The PDK used here is ASAP7 with modified .lib files: the timing, capacitance and power values were changed, while the .lef, .gds and wire RC files are unchanged. All results below are for the modified .lib, and differ from what the original PDK gives.

--- src/rtl/mmio_arbiter.sv ---
// Round-robin arbiter sharing one MMIO port between the core memory stage (m0)
// and the debug loader (m1). One transaction in flight: IDLE -> ISSUE -> RESP.
module mmio_arbiter #(
  parameter int unsigned ADDR_WIDTH = 32,
  parameter int unsigned DATA_WIDTH = 32
) (
  input  logic                  clk,
  input  logic                  rst_n,
  input  logic                  clk_enable,

  input  logic                  m0_valid,
  output logic                  m0_ready,
  input  logic [ADDR_WIDTH-1:0] m0_addr,
  input  logic                  m0_we,
  input  logic [DATA_WIDTH-1:0] m0_wdata,
  output logic                  m0_rvalid,
  output logic [DATA_WIDTH-1:0] m0_rdata,

  input  logic                  m1_valid,
  output logic                  m1_ready,
  input  logic [ADDR_WIDTH-1:0] m1_addr,
  input  logic                  m1_we,
  input  logic [DATA_WIDTH-1:0] m1_wdata,
  output logic                  m1_rvalid,
  output logic [DATA_WIDTH-1:0] m1_rdata,

  output logic                  mmio_sel,
  output logic [ADDR_WIDTH-1:0] mmio_addr,
  output logic                  mmio_we,
  output logic [DATA_WIDTH-1:0] mmio_wdata,
  input  logic [DATA_WIDTH-1:0] mmio_rdata
);

  typedef enum logic [1:0] {
    S_IDLE  = 2'd0,
    S_ISSUE = 2'd1,
    S_RESP  = 2'd2
  } state_t;

  state_t                state_q;
  logic                  last_grant_q;
  logic                  gnt_id_q;
  logic [DATA_WIDTH-1:0] rdata0_q;
  logic [DATA_WIDTH-1:0] rdata1_q;

  logic any_valid_c;
  logic grant_id_c;
  logic accept_c;
  logic resp0_c;
  logic resp1_c;

  // Round-robin pick: a tie goes to the requester not granted last time.
  always_comb begin
    any_valid_c = m0_valid | m1_valid;
    grant_id_c  = 1'b0;
    if (m0_valid && m1_valid) begin
      grant_id_c = ~last_grant_q;
    end else begin
      grant_id_c = m1_valid;
    end
  end

  // A grant only exists in IDLE on an enabled cycle outside reset.
  assign accept_c = rst_n & clk_enable & (state_q == S_IDLE) & any_valid_c;
  assign m0_ready = accept_c & ~grant_id_c;
  assign m1_ready = accept_c &  grant_id_c;

  // MMIO read data is registered by the MMIO block and only becomes valid in
  // RESP, so the response pulse and data are presented in that same cycle and
  // the data is captured locally to hold it afterwards.
  assign resp0_c   = (state_q == S_RESP) & ~gnt_id_q;
  assign resp1_c   = (state_q == S_RESP) &  gnt_id_q;
  assign m0_rvalid = resp0_c & clk_enable;
  assign m1_rvalid = resp1_c & clk_enable;
  assign m0_rdata  = resp0_c ? mmio_rdata : rdata0_q;
  assign m1_rdata  = resp1_c ? mmio_rdata : rdata1_q;

  // Transaction sequencer; all state advances only on enabled edges.
  always_ff @(posedge clk or negedge rst_n) begin
    if (!rst_n) begin
      state_q      <= S_IDLE;
      last_grant_q <= 1'b1;
      gnt_id_q     <= 1'b0;
      mmio_sel     <= 1'b0;
      mmio_we      <= 1'b0;
      mmio_addr    <= '0;
      mmio_wdata   <= '0;
      rdata0_q     <= '0;
      rdata1_q     <= '0;
    end else if (clk_enable) begin
      case (state_q)
        S_IDLE: begin
          if (any_valid_c) begin
            state_q      <= S_ISSUE;
            gnt_id_q     <= grant_id_c;
            last_grant_q <= grant_id_c;
            mmio_sel     <= 1'b1;
            mmio_addr    <= grant_id_c ? m1_addr  : m0_addr;
            mmio_we      <= grant_id_c ? m1_we    : m0_we;
            mmio_wdata   <= grant_id_c ? m1_wdata : m0_wdata;
          end
        end
        S_ISSUE: begin
          state_q  <= S_RESP;
          mmio_sel <= 1'b0;
          mmio_we  <= 1'b0;
        end
        S_RESP: begin
          state_q <= S_IDLE;
          if (gnt_id_q) begin
            rdata1_q <= mmio_rdata;
          end else begin
            rdata0_q <= mmio_rdata;
          end
        end
        default: begin
          state_q <= S_IDLE;
        end
      endcase
    end
  end

endmodule

--- config.mk ---
export PLATFORM = asap7
export DESIGN_NAME = mmio_arbiter
export DESIGN_NICKNAME = d
export VERILOG_FILES = /design/src/rtl/mmio_arbiter.sv
export SDC_FILE = /design/constraint.sdc
export NUM_CORES = 1
export LEC_CHECK = 0
export BC_NLDM_LIB_FILES = /design/modified/asap7sc7p5t_AO_RVT_FF_nldm_211120.lib /design/modified/asap7sc7p5t_INVBUF_RVT_FF_nldm_220122.lib /design/modified/asap7sc7p5t_OA_RVT_FF_nldm_211120.lib /design/modified/asap7sc7p5t_SIMPLE_RVT_FF_nldm_211120.lib /design/modified/asap7sc7p5t_SEQ_RVT_FF_nldm_220123.lib
export BUFFER_PORTS_ARGS = -buffer_cell BUFx2_ASAP7_75t_R
export CAP_MARGIN = 20
export CORE_UTILIZATION = 52
export CORNER = BC
export CTS_BUF_LIST = BUFx16f_ASAP7_75t_R
export CTS_CLUSTER_SIZE = 28
export DETAILED_ROUTE_END_ITERATION = 16
export GPL_ROUTABILITY_DRIVEN = 0
export PLACE_DENSITY = 0.83
export SLEW_MARGIN = 20
export SYNTH_ARGS = -nofsm -noshare
export SYNTH_HDL_FRONTEND = slang
export SYNTH_SLANG_ARGS = --single-unit
--- constraint.sdc ---
# times in ps, capacitances in fF
create_clock -name clk -period 340 [get_ports clk]
set_clock_uncertainty 20 [all_clocks]
set_input_delay 68 -clock clk [delete_from_list [all_inputs] [get_ports clk]]
set_output_delay 68 -clock clk [all_outputs]
set_load 3 [all_outputs]
--- asap7_excerpts/config.mk ---
# From asap7/config.mk (excerpt)
# A value set with ?= is a default, which the design's own settings replace.
export DONT_USE_CELLS          = *x1p*_ASAP7* *xp*_ASAP7*
export DONT_USE_CELLS          += SDF* ICG*
export IO_PLACER_H             ?= M4
export IO_PLACER_V             ?= M5
export MIN_ROUTING_LAYER       ?= M2
export MIN_CLK_ROUTING_LAYER   ?= M4
export MAX_ROUTING_LAYER       ?= M7
--- asap7_excerpts/tech.lef ---
# From asap7/lef/asap7_tech_1x_201209.lef (excerpt)
LAYER M2
  TYPE ROUTING ;
  DIRECTION HORIZONTAL ;
  WIDTH 0.018 ;
  PITCH 0.045 0.036 ;
END M2
LAYER M3
  TYPE ROUTING ;
  DIRECTION VERTICAL ;
  PITCH 0.036 ;
  WIDTH 0.018 ;
END M3
LAYER M4
  TYPE ROUTING ;
  DIRECTION HORIZONTAL ;
  PITCH 0.048 ;
  WIDTH 0.024 ;
END M4
LAYER M5
  TYPE ROUTING ;
  DIRECTION VERTICAL ;
  PITCH 0.048 ;
  WIDTH 0.024 ;
END M5
LAYER M6
  TYPE ROUTING ;
  DIRECTION HORIZONTAL ;
  PITCH 0.064 ;
  WIDTH 0.032 ;
END M6
LAYER M7
  TYPE ROUTING ;
  DIRECTION VERTICAL ;
  PITCH 0.064 ;
  WIDTH 0.032 ;
  TYPE ROUTING ;
  DIRECTION VERTICAL ;
END M7
# From asap7/lef/asap7sc7p5t_28_R_1x_220121a.lef (excerpt)
SITE asap7sc7p5t
  CLASS CORE ;
  SIZE 0.054 BY 0.270 ;
END asap7sc7p5t
--- asap7_excerpts/setRC.tcl ---
# From asap7/setRC.tcl (excerpt)
# Resistance in kohm and capacitance in fF, per um of wire. Final timing uses extracted values instead.
set_layer_rc -layer M2 -resistance 4.62311E-02 -capacitance 1.84542E-01
set_layer_rc -layer M3 -resistance 3.63251E-02 -capacitance 1.53955E-01
set_layer_rc -layer M4 -resistance 2.03083E-02 -capacitance 1.89434E-01
set_layer_rc -layer M5 -resistance 1.93005E-02 -capacitance 1.71593E-01
set_layer_rc -layer M6 -resistance 1.18619E-02 -capacitance 1.76146E-01
set_layer_rc -layer M7 -resistance 1.25311E-02 -capacitance 1.47030E-01
set_wire_rc -signal -resistance 3.23151E-02 -capacitance 1.73323E-01
set_wire_rc -clock -resistance 5.13971E-02 -capacitance 1.44549E-01
--- asap7_excerpts/modified/cells.lib ---
/* modified .lib (not the original values) */
/* Excerpt of the modified library that the flow read. Cells: for some kinds of gate, the type with
   the most instances after synthesis (run 1). Some cells of the worst setup path after synthesis
   (run 1) are included. Delay tables are given for some arcs of that path, cut to the rows and
   columns near its slews and loads. Where several tables fit an arc's edges, the slowest sets its
   delay; tables that set no delay on this path are left out. The other tables are samples, cut to
   their first index points. All files have the units and conditions of the first. Other cells,
   attributes and tables are omitted. */
/* /design/modified/asap7sc7p5t_AO_RVT_FF_nldm_211120.lib (modified) */
library (asap7sc7p5t_AO_RVT_FF_nldm_211120) {
  delay_model : table_lookup;
  capacitive_load_unit (1,ff);
  leakage_power_unit : "1pW";
  time_unit : "1ps";
  voltage_unit : "1V";
  nom_voltage : 0.77;
  lu_table_template (delay_template_7x7_x1) {
    variable_1 : input_net_transition;
    variable_2 : total_output_net_capacitance;
  }
  power_lut_template (power_template_7x7_x1) {
    variable_1 : input_transition_time;
    variable_2 : total_output_net_capacitance;
  }
  cell (AO21x1_ASAP7_75t_R) {
    area : 0.08748;
    leakage_power () {
      value : 155.829;
    }
    pin (Y) {
      direction : output;
      function : "(A1 * A2) + (B)";
      max_capacitance : 46.08;
      timing () {
        related_pin : "B";
        timing_sense : positive_unate;
        timing_type : combinational;
        when : "(!A1 * A2)";
        cell_fall (delay_template_7x7_x1) {
          index_1 ("10, 20");
          index_2 ("2.88, 5.76");
          values ( \
            "20.7426, 27.2556", \
            "22.7477, 29.2638" \
          );
        }
      }
      internal_power () {
        related_pin : "B";
        when : "(!A1 * !A2)";
        rise_power (power_template_7x7_x1) {
          index_1 ("5, 10");
          index_2 ("0.72, 1.44, 2.88");
          values ( \
            "0.214248, 0.224328, 0.233069", \
            "0.203961, 0.212255, 0.221302" \
          );
        }
      }
    }
    pin (A1) {
      direction : input;
      capacitance : 0.657208;
    }
    pin (A2) {
      direction : input;
      capacitance : 0.672223;
    }
    pin (B) {
      direction : input;
      capacitance : 0.672531;
    }
  }
}
/* /design/modified/asap7sc7p5t_INVBUF_RVT_FF_nldm_220122.lib (modified) */
library (asap7sc7p5t_INVBUF_RVT_FF_nldm_211120) {
  lu_table_template (delay_template_7x7_x1) {
    variable_1 : input_net_transition;
    variable_2 : total_output_net_capacitance;
  }
  cell (BUFx3_ASAP7_75t_R) {
    area : 0.08748;
    leakage_power () {
      value : 285.718;
    }
    pin (Y) {
      direction : output;
      function : "A";
      max_capacitance : 92.16;
      timing () {
        related_pin : "A";
        timing_sense : positive_unate;
        timing_type : combinational;
        cell_rise (delay_template_7x7_x1) {
          index_1 ("10, 20, 40, 80");
          index_2 ("2.88, 5.76, 11.52");
          values ( \
            "18.1764, 21.7272, 28.2549", \
            "21.5189, 25.0851, 31.56", \
            "25.9881, 29.5944, 36.1828", \
            "31.8052, 35.5087, 42.1222" \
          );
        }
      }
    }
    pin (A) {
      direction : input;
      capacitance : 0.658837;
    }
  }
  cell (INVx1_ASAP7_75t_R) {
    area : 0.04374;
    leakage_power () {
      value : 49.9028;
    }
    pin (Y) {
      direction : output;
      function : "!A";
      max_capacitance : 46.08;
    }
    pin (A) {
      direction : input;
      capacitance : 0.813622;
    }
  }
  cell (INVx2_ASAP7_75t_R) {
    area : 0.05832;
    pin (Y) {
      direction : output;
      function : "!A";
      max_capacitance : 92.16;
      timing () {
        related_pin : "A";
        timing_sense : negative_unate;
        timing_type : combinational;
        cell_rise (delay_template_7x7_x1) {
          index_1 ("40, 80");
          index_2 ("1.44, 2.88");
          values ( \
            "17.0159, 23.1742", \
            "22.8509, 31.2545" \
          );
        }
      }
    }
    pin (A) {
      direction : input;
      capacitance : 1.57134;
    }
  }
}
/* /design/modified/asap7sc7p5t_OA_RVT_FF_nldm_211120.lib (modified) */
library (asap7sc7p5t_OA_RVT_FF_nldm_211120) {
  lu_table_template (delay_template_7x7_x1) {
    variable_1 : input_net_transition;
    variable_2 : total_output_net_capacitance;
  }
  power_lut_template (power_template_7x7_x1) {
    variable_1 : input_transition_time;
    variable_2 : total_output_net_capacitance;
  }
  cell (OA21x2_ASAP7_75t_R) {
    area : 0.10206;
    leakage_power () {
      value : 206.004;
    }
    pin (Y) {
      direction : output;
      function : "(A1 * B) + (A2 * B)";
      max_capacitance : 92.16;
      timing () {
        related_pin : "A1";
        timing_sense : positive_unate;
        timing_type : combinational;
        cell_rise (delay_template_7x7_x1) {
          index_1 ("5, 10, 20");
          index_2 ("1.44, 2.88");
          values ( \
            "22.8811, 26.5833", \
            "25.0192, 28.7222", \
            "29.1183, 32.7832" \
          );
        }
      }
      internal_power () {
        related_pin : "B";
        when : "(!A1 * A2)";
        rise_power (power_template_7x7_x1) {
          index_1 ("5, 10, 20");
          index_2 ("1.44, 2.88");
          values ( \
            "0.333861, 0.349311", \
            "0.324789, 0.339214", \
            "0.317476, 0.327798" \
          );
        }
      }
    }
    pin (A1) {
      direction : input;
      capacitance : 0.680193;
    }
    pin (A2) {
      direction : input;
      capacitance : 0.713339;
    }
    pin (B) {
      direction : input;
      capacitance : 0.699953;
    }
  }
}
/* /design/modified/asap7sc7p5t_SIMPLE_RVT_FF_nldm_211120.lib (modified) */
library (asap7sc7p5t_SIMPLE_RVT_FF_nldm_250407) {
  lu_table_template (delay_template_7x7) {
    variable_1 : input_net_transition;
    variable_2 : total_output_net_capacitance;
  }
  cell (AND3x1_ASAP7_75t_R) {
    area : 0.08748;
    cell_leakage_power : 74.7995;
    leakage_power () {
      value : 74.7995;
    }
    pin (Y) {
      direction : output;
      function : "(A * B * C)";
      max_capacitance : 46.08;
      timing () {
        related_pin : "B";
        timing_sense : positive_unate;
        timing_type : combinational;
        cell_rise (delay_template_7x7) {
          index_1 ("20, 40");
          index_2 ("0.72, 1.44");
          values ( \
            "31.1311, 35.2832", \
            "35.4244, 39.6886" \
          );
        }
      }
    }
    pin (A) {
      direction : input;
      capacitance : 0.594523;
    }
    pin (B) {
      direction : input;
      capacitance : 0.557327;
    }
    pin (C) {
      direction : input;
      capacitance : 0.587329;
    }
  }
  cell (NAND2x1_ASAP7_75t_R) {
    area : 0.08748;
    cell_leakage_power : 108.804;
    leakage_power () {
      value : 108.804;
    }
    pin (Y) {
      direction : output;
      function : "(!A) + (!B)";
      max_capacitance : 46.08;
      timing () {
        related_pin : "A";
        timing_sense : negative_unate;
        timing_type : combinational;
        cell_rise (delay_template_7x7) {
          index_1 ("5, 10, 20");
          index_2 ("0.72, 1.44, 2.88");
          values ( \
            "11.8651, 14.9285, 20.8834", \
            "14.3728, 17.4545, 23.45", \
            "18.8103, 22.4771, 28.7089" \
          );
        }
      }
    }
    pin (A) {
      direction : input;
      capacitance : 0.884764;
    }
    pin (B) {
      direction : input;
      capacitance : 0.886051;
    }
  }
  cell (NOR2x1_ASAP7_75t_R) {
    area : 0.08748;
    cell_leakage_power : 74.7728;
    leakage_power () {
      value : 74.7728;
    }
    pin (Y) {
      direction : output;
      function : "(!A * !B)";
      max_capacitance : 46.08;
      timing () {
        related_pin : "B";
        timing_sense : negative_unate;
        timing_type : combinational;
        cell_fall (delay_template_7x7) {
          index_1 ("20, 40");
          index_2 ("0.72, 1.44");
          values ( \
            "8.54598, 11.0837", \
            "10.7827, 14.0814" \
          );
        }
      }
    }
    pin (A) {
      direction : input;
      capacitance : 0.926024;
    }
    pin (B) {
      direction : input;
      capacitance : 0.938561;
    }
  }
  cell (OR4x1_ASAP7_75t_R) {
    area : 0.10206;
    cell_leakage_power : 109.264;
    leakage_power () {
      value : 109.264;
    }
    pin (Y) {
      direction : output;
      function : "(A) + (B) + (C) + (D)";
      max_capacitance : 46.08;
      timing () {
        related_pin : "A";
        timing_sense : positive_unate;
        timing_type : combinational;
        cell_rise (delay_template_7x7) {
          index_1 ("5, 10, 20");
          index_2 ("0.72, 1.44, 2.88");
          values ( \
            "9.56564, 11.5407, 15.2447", \
            "10.9324, 12.9098, 16.6247", \
            "12.8164, 14.8333, 18.5798" \
          );
        }
      }
    }
    pin (A) {
      direction : input;
      capacitance : 0.683207;
    }
    pin (B) {
      direction : input;
      capacitance : 0.638191;
    }
    pin (C) {
      direction : input;
      capacitance : 0.636827;
    }
    pin (D) {
      direction : input;
      capacitance : 0.655661;
    }
  }
  cell (TIEHIx1_ASAP7_75t_R) {
    area : 0.04374;
    cell_leakage_power : 2.09293;
    leakage_power () {
      value : 2.09293;
    }
    pin (H) {
      direction : output;
      function : "1";
    }
  }
}
/* /design/modified/asap7sc7p5t_SEQ_RVT_FF_nldm_220123.lib (modified) */
library (asap7sc7p5t_SEQ_RVT_FF_nldm_220123) {
  lu_table_template (delay_template_7x7) {
    variable_1 : input_net_transition;
    variable_2 : total_output_net_capacitance;
  }
  power_lut_template (passive_power_template_7x1) {
    variable_1 : input_transition_time;
  }
  cell (DFFASRHQNx1_ASAP7_75t_R) {
    area : 0.37908;
    leakage_power () {
      value : 354.648;
    }
    pin (QN) {
      direction : output;
      function : "IQN";
      max_capacitance : 46.08;
      timing () {
        related_pin : "CLK";
        timing_sense : non_unate;
        timing_type : rising_edge;
        cell_fall (delay_template_7x7) {
          index_1 ("5, 10");
          index_2 ("2.88, 5.76");
          values ( \
            "74.343, 89.6599", \
            "76.7883, 92.1006" \
          );
        }
      }
    }
    pin (CLK) {
      direction : input;
      capacitance : 0.422648;
      internal_power () {
        when : "(!D * !RESETN * !SETN * !QN)";
        rise_power (passive_power_template_7x1) {
          index_1 ("5, 10, 20");
          values ( \
            "0.52182, 0.51427, 0.506956" \
          );
        }
      }
    }
    pin (D) {
      direction : input;
      capacitance : 0.52368;
    }
    pin (RESETN) {
      direction : input;
      capacitance : 0.674444;
    }
    pin (SETN) {
      direction : input;
      capacitance : 0.978146;
    }
    ff (IQN,IQNN) {
      clear : "!SETN";
      clocked_on : "CLK";
      next_state : "!D";
      preset : "!RESETN";
    }
  }
}
Results with the modified .lib:
# Use of the excerpt's cells after synthesis (run 1)
[synth_cell_usage]
columns = ["cell_type", "n", "total_area_um2"]
rows = [
  ["DFFASRHQNx1", 134, 50.797],
  ["AO21x1", 133, 11.635],
  ["OA21x2", 130, 13.268],
  ["NAND2x1", 129, 11.285],
  ["INVx1", 69, 3.018],
  ["NOR2x1", 66, 5.774],
  ["BUFx3", 26, 2.274],
  ["AND3x1", 5, 0.437],
  ["INVx2", 3, 0.175],
  ["OR4x1", 2, 0.204],
  ["TIEHIx1", 1, 0.044],
  ["other types (10)", 116, 14.944],
  ["total", 814, 113.855],
]

# Cell delays on the worst setup path before layout (run 1)
# OpenSTA, ideal clock, no wires.
[synth_path_start]
kind = "reg-to-output"
launch_clock_arrival_ps = 0.0
[synth_arcs]
columns = ["cell_type", "arc", "edges", "input_transition_ps", "load_cap_fF", "arc_delay_ps", "out_arrival_ps"]
rows = [
  ["DFFASRHQNx1", "CLK->QN", "rise->fall", 0.0, 5.11, 83.8, 83.8],
  ["INVx2", "A->Y", "fall->rise", 59.5, 1.77, 21.5, 105.3],
  ["AND3x1", "B->Y", "rise->rise", 26.3, 0.66, 32.1, 137.4],
  ["BUFx3", "A->Y", "rise->rise", 15.2, 7.37, 25.3, 162.7],
  ["BUFx3", "A->Y", "rise->rise", 22.0, 9.39, 29.6, 192.4],
  ["NOR2x1", "B->Y", "rise->fall", 27.0, 0.67, 9.1, 201.5],
  ["AO21x1", "B->Y", "fall->fall", 12.9, 3.00, 21.6, 223.1],
]
[synth_path_end]
arrival_time_ps = 223.1
t_required_ps = 252.0
path_slack_ps = 28.9

Results with the modified .lib:
==> run metrics, run 1 <==
Synth Warn # 1; Max Clk Rate between 2000 and 3000 MHz; Area growth syn-to-layout 30.3%; DP Worst Slack about 32 ps; routed wire length ~2700 um; worst-skew pair later-pin latency 55 ps; DIE HEIGHT 16.8 um; Synth top area share 0.446; Clock transition at path regs ~10 ps; Avg Cell Area, Syn between 0.1 and 0.15 um2; share of layout cells above drive strength 1 0.460; 1st-iter DRT viols between 200 and 250; # nets final around 1400; number of global-route vias before repair roughly 8400; multi-input combinational cell area 51.3 um2; crit path from state_q[1]$_DFFE_PN0P_; Reg area 50.8 um2; synth unique cells 21; Reg-to-Reg Start state_q[0]$_DFFE_PN0P_; Core Region approximately 210 um2; Slew Limit Fails 0; Design Area, Final between 100 and 150 um2; DIE AREA roughly 280 um2; Crit Path Max Fanout 24; P_leak 151 nW; register area share after synthesis 0.446; async set-reset flop share out of synthesis 1.00; hold_buf cts 0; Slew HR 0.493; Net Sw Power approximately 1.5 mW; Yosys reg bits ~130; routed via count 9100; worst reg-to-reg path cell count 8; top_reg_cell synth DFFASRHQNx1; H-tree lvl count 4; top-count cell post-synth DFFASRHQNx1; Longest Clk Path Bufs 2; crit start category flop; Final TNS setup -1273 ps; clock tree sinks 134; IO Pins between 300 and 400; combinational share of power 0.475; worst hold path class in -> async; RSZ-0062 raised after global routing yes; Cells after DPL between 1000 and 1500; crit end category output pin; Fill cells approximately 1200; top area cells in the synthesized netlist DFFASRHQNx1, OA21x2, AO21x1; total grt overflow 0; Post-Synthesis Cells about 800; first-pass GRT wire length roughly 4200 um; leading area contributor after synthesis DFFASRHQNx1; CTS buffer count 17; Cell Area, Synth approximately 110 um2; Power Dens Cells around 35000 mW/mm2; First-pass DRT Iterations 4; # diodes 0; violated checks negative setup slack; fin crit share 1.07; Worst EP required 252 ps; min Tclk post-route 364 ps; Fin. Hold Viols 0; global-route usage over all layers 0.114; Initial Util 0.530; post-route antenna net violation count 0; P_int between 3 and 4 mW; Rows 54; final non-filler cell total roughly 1400; clock root buffer master BUFx16f; routed length per instance about 2.0 um; Vias per Instance between 6 and 7; # port buffers 300; Worst Tran Pin Value approximately 160 ps; status finished, violations left; CTS tree built; Worst VDD drop about 10 mV; Reg power frac 0.366; largest net degree at the start of global routing between 100 and 150; die width between 15 and 20 um; HPWL after DPL a little under 2000 um; WP data arrival 276 ps; Final WS setup -23.9 ps; Setup CP Type reg -> out; post-route DRC violation count 0; max cap viols 0; switching share of power 0.283; Setup-failing EPs final between 60 and 70; dpl cell area 139 um2; clock network power share 0.159; Commonest cells post-synth DFFASRHQNx1, AO21x1, OA21x2, NAND2x1, INVx1
==> cells by family after synthesis <==
group,Yosys count,synth area share
other,1,0.000384
flip-flops,134,0.446
AO/OA/AOI/OAI,332,0.290
AND/OR/NAND/NOR,204,0.158
buffers and inverters,143,0.106
==> layout make-up <==
type	instances	share of cell area
multi-input cells	536	0.346
flip-flops and latches	134	0.342
repair buffers	338	0.184
tie cells	134	0.0395
clock buffers	18	0.0389
inverters	73	0.0225
well taps	108	0.0212
clock inverters	13	0.00550
==> sequential cells by signal, summed over array words and instances (netlist names) <==
register and flops:
gnt_id_q 1, last_grant_q 1, mmio_addr 32, mmio_sel 1
mmio_wdata 32, mmio_we 1, rdata0_q 32, rdata1_q 32
state_q 2
==> power groups by stage <==
stage	Clock (mW)	Sequential, mW	Combinational (mW)
after floorplan	0	1.89	1.84
after global placement	0	1.91	2.33
after detailed placement	0	1.92	2.35
after CTS	0.828	1.90	2.42
after global routing	0.853	1.92	2.54
final	0.822	1.90	2.46
==> per-stage QoR <==
step	hold WS, ps	utilization	power, mW
floorplan	6.99	-	3.73
finish	6.43	0.690	5.18
global route	2.00	0.690	5.31
detailed placement	49.9	0.646	4.27
CTS	4.68	0.684	5.15
global placement	51.6	0.646	4.25
==> what timing repair did <==
| item | CTS | global route |
|---|---|---|
| endpoints found under the setup margin | 66 | 68 |
| setup buffers | 3 | 6 |
| gates cloned | 0 | 2 |
| endpoints found under the hold margin | 0 | 0 |
| resized for setup | 48 | 29 |
| pin swaps | 4 | 4 |
==> layout by cell type, fill, tap and decap left out <==
cell type,netlist,layout
INVx1,69,71
NAND2x2,1,1
INVx3,0,4
BUFx4f,2,2
BUFx12f,16,3
NAND2x1,129,129
OAI21x1,3,3
OA21x2,130,130
INVx4,1,4
BUFx2,23,245
DFFASRHQNx1,134,134
BUFx6f,3,13
BUFx3,26,75
INVx2,3,7
OR3x2,1,1
AND3x1,5,2
OR4x2,0,2
BUFx16f,0,18
AO22x1,1,1
AO21x1,133,133
AND3x4,0,3
OA211x2,65,65
TIEHIx1,1,134
NOR2x1,66,66
==> final timing paths <==
check                                                 end  slack (ps)
worst max-delay path                         m1_rdata[24]         -24
worst min-delay path            mmio_addr[13]$_DFFE_PN0P_           6
worst max register to register    rdata1_q[7]$_DFFE_PN0P_          24
worst min register to register        mmio_we$_DFFE_PN0P_          53
max in group asynchronous        last_grant_q$_DFFE_PN1P_         203
min in group clk                      mmio_we$_DFFE_PN0P_          14
==> routing by layer <==
| layer | share of wire | track usage | wire length (um) | up-vias |
|---|---|---|---|---|
| M6 | 0 | 0 | 0 | 0 |
| M3 | 0.46 | 0.211 | 1240 | 728 |
| M2 | 0.33 | 0.245 | 883 | 4779 |
| M4 | 0.16 | 0.0701 | 435 | 171 |
| M7 | 0 | 0 | 0 | - |
| M1 | - | - | - | 3422 |
| M5 | 0.052 | 0.0395 | 142 | 0 |
==> worst max-delay path, stage by stage, from the launching register on <==
cell and delay [ps]:
DFFASRHQNx1 74, INVx2 23, AND3x4 43, BUFx12f 22, NOR2x1 11, AO21x1 16
BUFx3 18
No activity file was read; power rests on OpenSTA's default activity.
==> run 2, diff against run 1 <==
REMOVE_ABC_BUFFERS = 1   (was default)
Results with the modified .lib:
==> run 2 against run 1 <==
  * The run still ends with negative setup slack unresolved
  * Utilization rose by 0.58 points
  * First-iteration DRC count increased by 19%
  * Register-to-register slack got worse by 13 ps
  * Critical path depth unchanged
  * Hold slack better by 7.2 ps
  * Critical path type unchanged
  * Largest cell class unchanged
  * Largest power group unchanged
==> run metrics, run 2 (synthesis gave the netlist of run 1 again) <==
Vias per Instance 6.69 (-0.39%); Power Dens Cells 34900 mW/mm2 (-0.14%); M2 global-route usage 0.264 (+0.0198); Longest Clk Path Bufs 2 (unchanged); Max Clk Rate 2720 MHz (-1.1%); # port buffers 300 (unchanged); Final TNS setup -1540 ps (-268 ps); number of global-route vias before repair 8440 (+0.26%); worst reg-to-reg path cell count 9 (+1); M4 Usage GRT 0.0687 (-0.00139); first-pass GRT wire length 4250 um (+1.5%); CP endpoint m0_rdata[9]; Initial Util 0.530 (unchanged); First-pass DRT Iterations 4 (unchanged); violated checks negative setup slack; Slew HR 0.312 (-0.181); total grt overflow 0 (unchanged); RSZ-0062 raised after global routing yes; dpl cell area 139 um2 (+0.36%); die width 16.8 um (unchanged); CTS tree built; max cap viols 0 (unchanged); Area growth syn-to-layout 31.4%; crit end category output pin; fin crit share 1.08 (+0.0119); DIE AREA 282 um2 (unchanged); Crit Path Max Fanout 14 (-42%); routed via count 9131 (+0.34%); Net Sw Power 1.48 mW (+1.2%); Reg power frac 0.365 (about the same); 1st-iter DRT viols 278 (+19%); Design Area, Final 150 um2 (+0.84%); HPWL after DPL 1980 um (-0.54%); H-tree lvl count 4 (unchanged); FF-to-FF setup slack 11 ps (-13 ps); worst-skew pair later-pin latency 57 ps (about the same); combinational share of power 0.468 (-0.007); WP data arrival 280 ps (+4 ps); Final WS setup -27.9 ps (-4.04 ps); Fin. Hold Viols 0 (unchanged); commonest non-fill, non-tap cell in the layout BUFx2; CTS buffer count 17 (unchanged); Rows 54 (unchanged); share of layout cells above drive strength 1 0.467 (+0.00749); IO Pins 301 (unchanged); worst hold path class in -> reg; Setup-failing EPs final 66 (-1.5%); switching share of power 0.284 (+0.00149); global-route usage over all layers 0.115 (+0.00152); routed length per instance 1.99 um (-0.59%); post-route antenna net violation count 0 (unchanged); Clock transition at path regs 12 ps (+2 ps); routed wire length 2710 um (+0.15%); status finished, violations left; crit path from state_q[1]$_DFFE_PN0P_; # nets final 1410 (+0.64%); Setup CP Type reg -> out; Worst R2R End rdata1_q[2]$_DFFE_PN0P_; Slew Limit Fails 0 (unchanged); busiest metal layer after global routing M2; Worst EP required 252 ps (about the same); P_int 3.73 mW (+0.48%); clock root buffer master BUFx16f; crit start category flop; clock tree sinks 134 (unchanged); # diodes 0 (unchanged); DIE HEIGHT 16.8 um (unchanged); P_leak 153 nW (+1.8%); M3 usage 0.206 (-0.00574); Fill cells 1148 (-1.0%); Worst Tran Pin Value 220 ps (+58.0 ps); clock network power share 0.167 (+0.008); post-route DRC violation count 0 (unchanged); commonest non-fill, non-tap cells in the layout BUFx2, DFFASRHQNx1, TIEHIx1, AO21x1, OA21x2; Worst VDD drop 9.58 mV (-8.4%); Reg-to-Reg Start state_q[0]$_DFFE_PN0P_; min Tclk post-route 368 ps (+4.04 ps); Core Region 215 um2 (unchanged); largest net degree at the start of global routing 112 (+2.8%)
run 2: cell count changes in the layout (fill, tap and decap cells not counted):
cell     previous run  this run
INVx5               0         1
BUFx16f            18        19
NOR2x1             66        64
BUFx3              75        57
BUFx24              0         1
NOR2x2              0         2
INVx1              71        69
BUFx4f              2         1
INVx3               4         5
BUFx2             245       272
run 2: metrics by stage:
step / std cells / hold WS, ps / utilization / setup WS, ps / power (mW)
global placement: 1313 / 44.6 / 0.648 / 24.6 / 4.25
floorplan: 877 / 6.99 / - / -384 / 3.73
global route: 1364 / 9.58 / 0.696 / -35.7 / 5.35
finish: 1364 / 13.6 / 0.696 / -27.9 / 5.22
CTS: 1355 / 11.5 / 0.691 / -26.8 / 5.19
detailed placement: 1313 / 44.4 / 0.648 / 23.1 / 4.27
run 2: worst min path at each step:
stage	from	endpoint	cells after the start
finish	mmio_rdata[23]	rdata1_q[23]$_DFFE_PN0P_	2
global route	m0_we	mmio_we$_DFFE_PN0P_	3
global placement	rst_n	rdata1_q[8]$_DFFE_PN0P_	1
detailed placement	rst_n	rdata1_q[8]$_DFFE_PN0P_	1
CTS	m0_we	mmio_we$_DFFE_PN0P_	3
floorplan	rst_n	last_grant_q$_DFFE_PN1P_	0
run 2: final cells by class:
cell class / instances / area [um2] / share of cell area
Sequential cell: 134 / 50.8 / 0.340
Tie cell: 134 / 5.86 / 0.0392
Multi-Input combinational cell: 536 / 51.4 / 0.344
Clock inverter: 13 / 0.904 / 0.00604
Clock buffer: 19 / 6.09 / 0.0407
Inverter: 73 / 3.34 / 0.0223
Tap cell: 108 / 3.15 / 0.0211
Timing Repair Buffer: 347 / 28.1 / 0.188
run 2: worst max-delay path, stage by stage, from the launching register on:
cell and delay, ps:
DFFASRHQNx1 74, INVx2 23, AND3x4 47, BUFx6f 27, NOR2x1 10, AO21x1 16, BUFx2 20
run 2: repair_timing:
item                                   CTS  global route
cloned                                   2             0
hold buffers                             2             0
setup buffers                            6            10
pin swaps                                3             4
setup endpoints to repair               66            68
gates resized for setup                 38            16
endpoints found under the hold margin    6             0
run 2: routing by layer:
metal  share of wire  vias to the layer above  routed length (um)
M7                 0                        -                   0
M2              0.35                     4817                 951
M3              0.45                      746                1210
M6                 0                        0                   0
M4              0.16                      127                 443
M5             0.040                        0                 108
M1                 -                     3441                   -
run 2: power groups by stage:
stage          clock network [mW]  registers (mW)  logic, mW
2_1_floorplan                   0            1.92       1.81
5_1_grt                     0.899            1.92       2.53
6_report                    0.869            1.91       2.44
3_3_place_gp                    0            1.92       2.34
4_1_cts                     0.873            1.90       2.42
3_5_place_dp                    0            1.92       2.35
==> run 3, diff against run 2 <==
BUFFER_PORTS_ARGS = default   (was -buffer_cell BUFx2_ASAP7_75t_R)
CELL_PAD_IN_SITES_DETAIL_PLACEMENT = 0   (was default)
CELL_PAD_IN_SITES_GLOBAL_PLACEMENT = 1   (was default)
CORE_UTILIZATION = 49   (was 52)
DONT_BUFFER_PORTS = 1   (was default)
Results with the modified .lib:
==> run 3 against run 2 <==
  * The flow finishes with violations (negative hold slack, negative setup slack)
  * Wire length fell by 8.2%
  * Combinational power decreased by 20%
  * Setup slack improved by 17 ps
  * Critical path type unchanged
  * Critical endpoint is now m0_rdata[28]
  * Largest power group unchanged
==> run metrics, run 3 (synthesis gave the netlist of run 1 again) <==
Slew Limit Fails 0 (unchanged); CP endpoint m0_rdata[28]; Power Dens Cells 36600 mW/mm2 (+4.9%); Rows 56 (+3.7%); Final WS setup -11.1 ps (+16.8 ps); routed via count 7975 (-13%); Worst VDD drop 8.91 mV (-7.0%); M4 WL 398 um (-10%); clock root buffer master BUFx16f; crit start category flop; status finished, violations left; Layout Utilization 0.559 (-0.138); clock network power share 0.175 (+0.008); Cells after DPL 1015 (-23%); crit path from state_q[1]$_DFFE_PN0P_; Setup CP Type reg -> out; combinational share of power 0.419 (-0.049); Area growth syn-to-layout 12.6%; die width 17.2 um (+2.7%); Max Clk Rate 2850 MHz (+4.8%); routed wire length 2490 um (-8.2%); Initial Util 0.496 (-0.0335); Reg-to-Reg Start state_q[1]$_DFFE_PN0P_; WHS -0.672 ps (-14.3 ps); First-pass DRT Iterations 4 (unchanged); WL M2 928 um (-2.4%); post-route DRC violation count 0 (unchanged); commonest non-fill, non-tap cells in the layout DFFASRHQNx1, TIEHIx1, OA21x2, NAND2x1, AO21x1; Clock transition at path regs 13 ps (about the same); Core Region 229 um2 (+6.7%); multi-input combinational cell area 51.6 um2 (+0.28%); CTS tree built; FF-to-FF setup slack 15 ps (+4 ps); # nets final 1130 (-20%); fin crit share 1.03 (-0.0494); final non-filler cell total 1087 (-20%); min Tclk post-route 351 ps (-16.8 ps); clock tree sinks 134 (unchanged); RSZ-0062 raised after global routing yes; routed length per instance 2.29 um (+15%); M3 WL post-DR 1060 um (-12%); Setup-failing EPs final 64 (-3.0%); Longest Clk Path Bufs 2 (unchanged); P_int 3.34 mW (-11%); Net Sw Power 1.35 mW (-8.9%); DIE AREA 297 um2 (+5.4%); # diodes 0 (unchanged); Crit Path Max Fanout 19 (+5); Slew HR 0.367 (+0.0551); number of global-route vias before repair 7239 (-14%); H-tree lvl count 4 (unchanged); Reg area 50.8 um2 (unchanged); Final TNS setup -541 ps (+999 ps); crit end category output pin; Worst EP required 252 ps (about the same); P_leak 120 nW (-22%); Worst Tran Pin Value 203 ps (-17.6 ps); total grt overflow 0 (unchanged); largest net degree at the start of global routing 135 (+21%); Reg power frac 0.406 (+0.041); worst-skew pair later-pin latency 55 ps (-2 ps); max cap viols 0 (unchanged); WP data arrival 263 ps (-17 ps); violated checks negative hold slack, negative setup slack; global-route usage over all layers 0.0990 (-0.0164); worst hold path class in -> async; Tot Pwr 4.69 mW (-10%); switching share of power 0.288 (+0.00403); Fill cells 1251 (+9.0%); share of layout cells above drive strength 1 0.322 (-0.145); CTS buffer count 17 (unchanged); DIE HEIGHT 17.2 um (+2.7%); IO Pins 301 (unchanged); # port buffers 0 (-100%); post-route antenna net violation count 0 (unchanged); Vias per Instance 7.34 (+9.6%); Fin. Hold Viols 1 (+1); first-pass GRT wire length 3820 um (-10%); 1st-iter DRT viols 180 (-35%); worst reg-to-reg path cell count 7 (-2); Worst R2R End mmio_addr[12]$_DFFE_PN0P_; HPWL after DPL 1760 um (-11%)
==> run 3: cell types whose count changed in the layout (fill, tap and decap cells not counted), sizes merged <==
| cell | delta |
|---|---|
| BUF | -281 |
==> run 3: worst max-delay path, cell delays in order, from the launching register on <==
cell and delay, ps:
DFFASRHQNx1 75, INVx2 24, AND3x4 46, BUFx12f 22, NOR2x1 11, AO21x2 22
==> run 3: how the worst min path moves through the flow <==
stage | from | slack, ps | cells past startpoint | to
after floorplan | rst_n | 7 | 0 | last_grant_q$_DFFE_PN1P_
after global placement | rst_n | 26 | 0 | mmio_wdata[10]$_DFFE_PN0P_
after detailed placement | rst_n | 26 | 0 | rdata0_q[31]$_DFFE_PN0P_
after CTS | clk_enable | 2 | 3 | state_q[1]$_DFFE_PN0P_
after global routing | clk_enable | 2 | 3 | state_q[1]$_DFFE_PN0P_
final | rst_n | -0.7 | 2 | rdata0_q[5]$_DFFE_PN0P_
==> run 3: cell type report <==
class	count	area share
Multi-Input combinational cell	536	0.402
Sequential cell	134	0.396
Timing Repair Buffer	67	0.0529
Tie cell	134	0.0457
Clock buffer	18	0.0451
Inverter	73	0.0257
Tap cell	112	0.0255
Clock inverter	13	0.00637
==> run 3: metrics by stage <==
step / worst slack (ps) / area [um2]
after floorplan: -384 / 111
after global placement: 39.5 / 117
after detailed placement: 36.0 / 117
after CTS: -11.2 / 128
after global routing: -18.1 / 128
final: -11.1 / 128
==> run 3: power groups by stage <==
stage / clock network (mW) / registers [mW] / logic (mW)
2_1_floorplan: 0 / 1.92 / 1.81
3_5_place_dp: 0 / 1.92 / 1.90
5_1_grt: 0.851 / 1.92 / 2.03
4_1_cts: 0.831 / 1.90 / 1.97
3_3_place_gp: 0 / 1.92 / 1.89
6_report: 0.822 / 1.90 / 1.96
==> run 3: routing by layer <==
layer | part of all wire | global-route usage | vias to the layer above
M6 | 0 | 0 | 0
M5 | 0.041 | 0.0273 | 0
M2 | 0.37 | 0.237 | 4281
M3 | 0.43 | 0.168 | 660
M4 | 0.16 | 0.0620 | 154
M1 | - | - | 2880
M7 | 0 | 0 | -
==> run 3: repair_timing <==
item | CTS | global route
hold endpoints to repair | 201 | 6
endpoints found under the setup margin | 66 | 67
setup buffers | 4 | 1
pin swaps | 2 | 4
hold buffers | 35 | 1
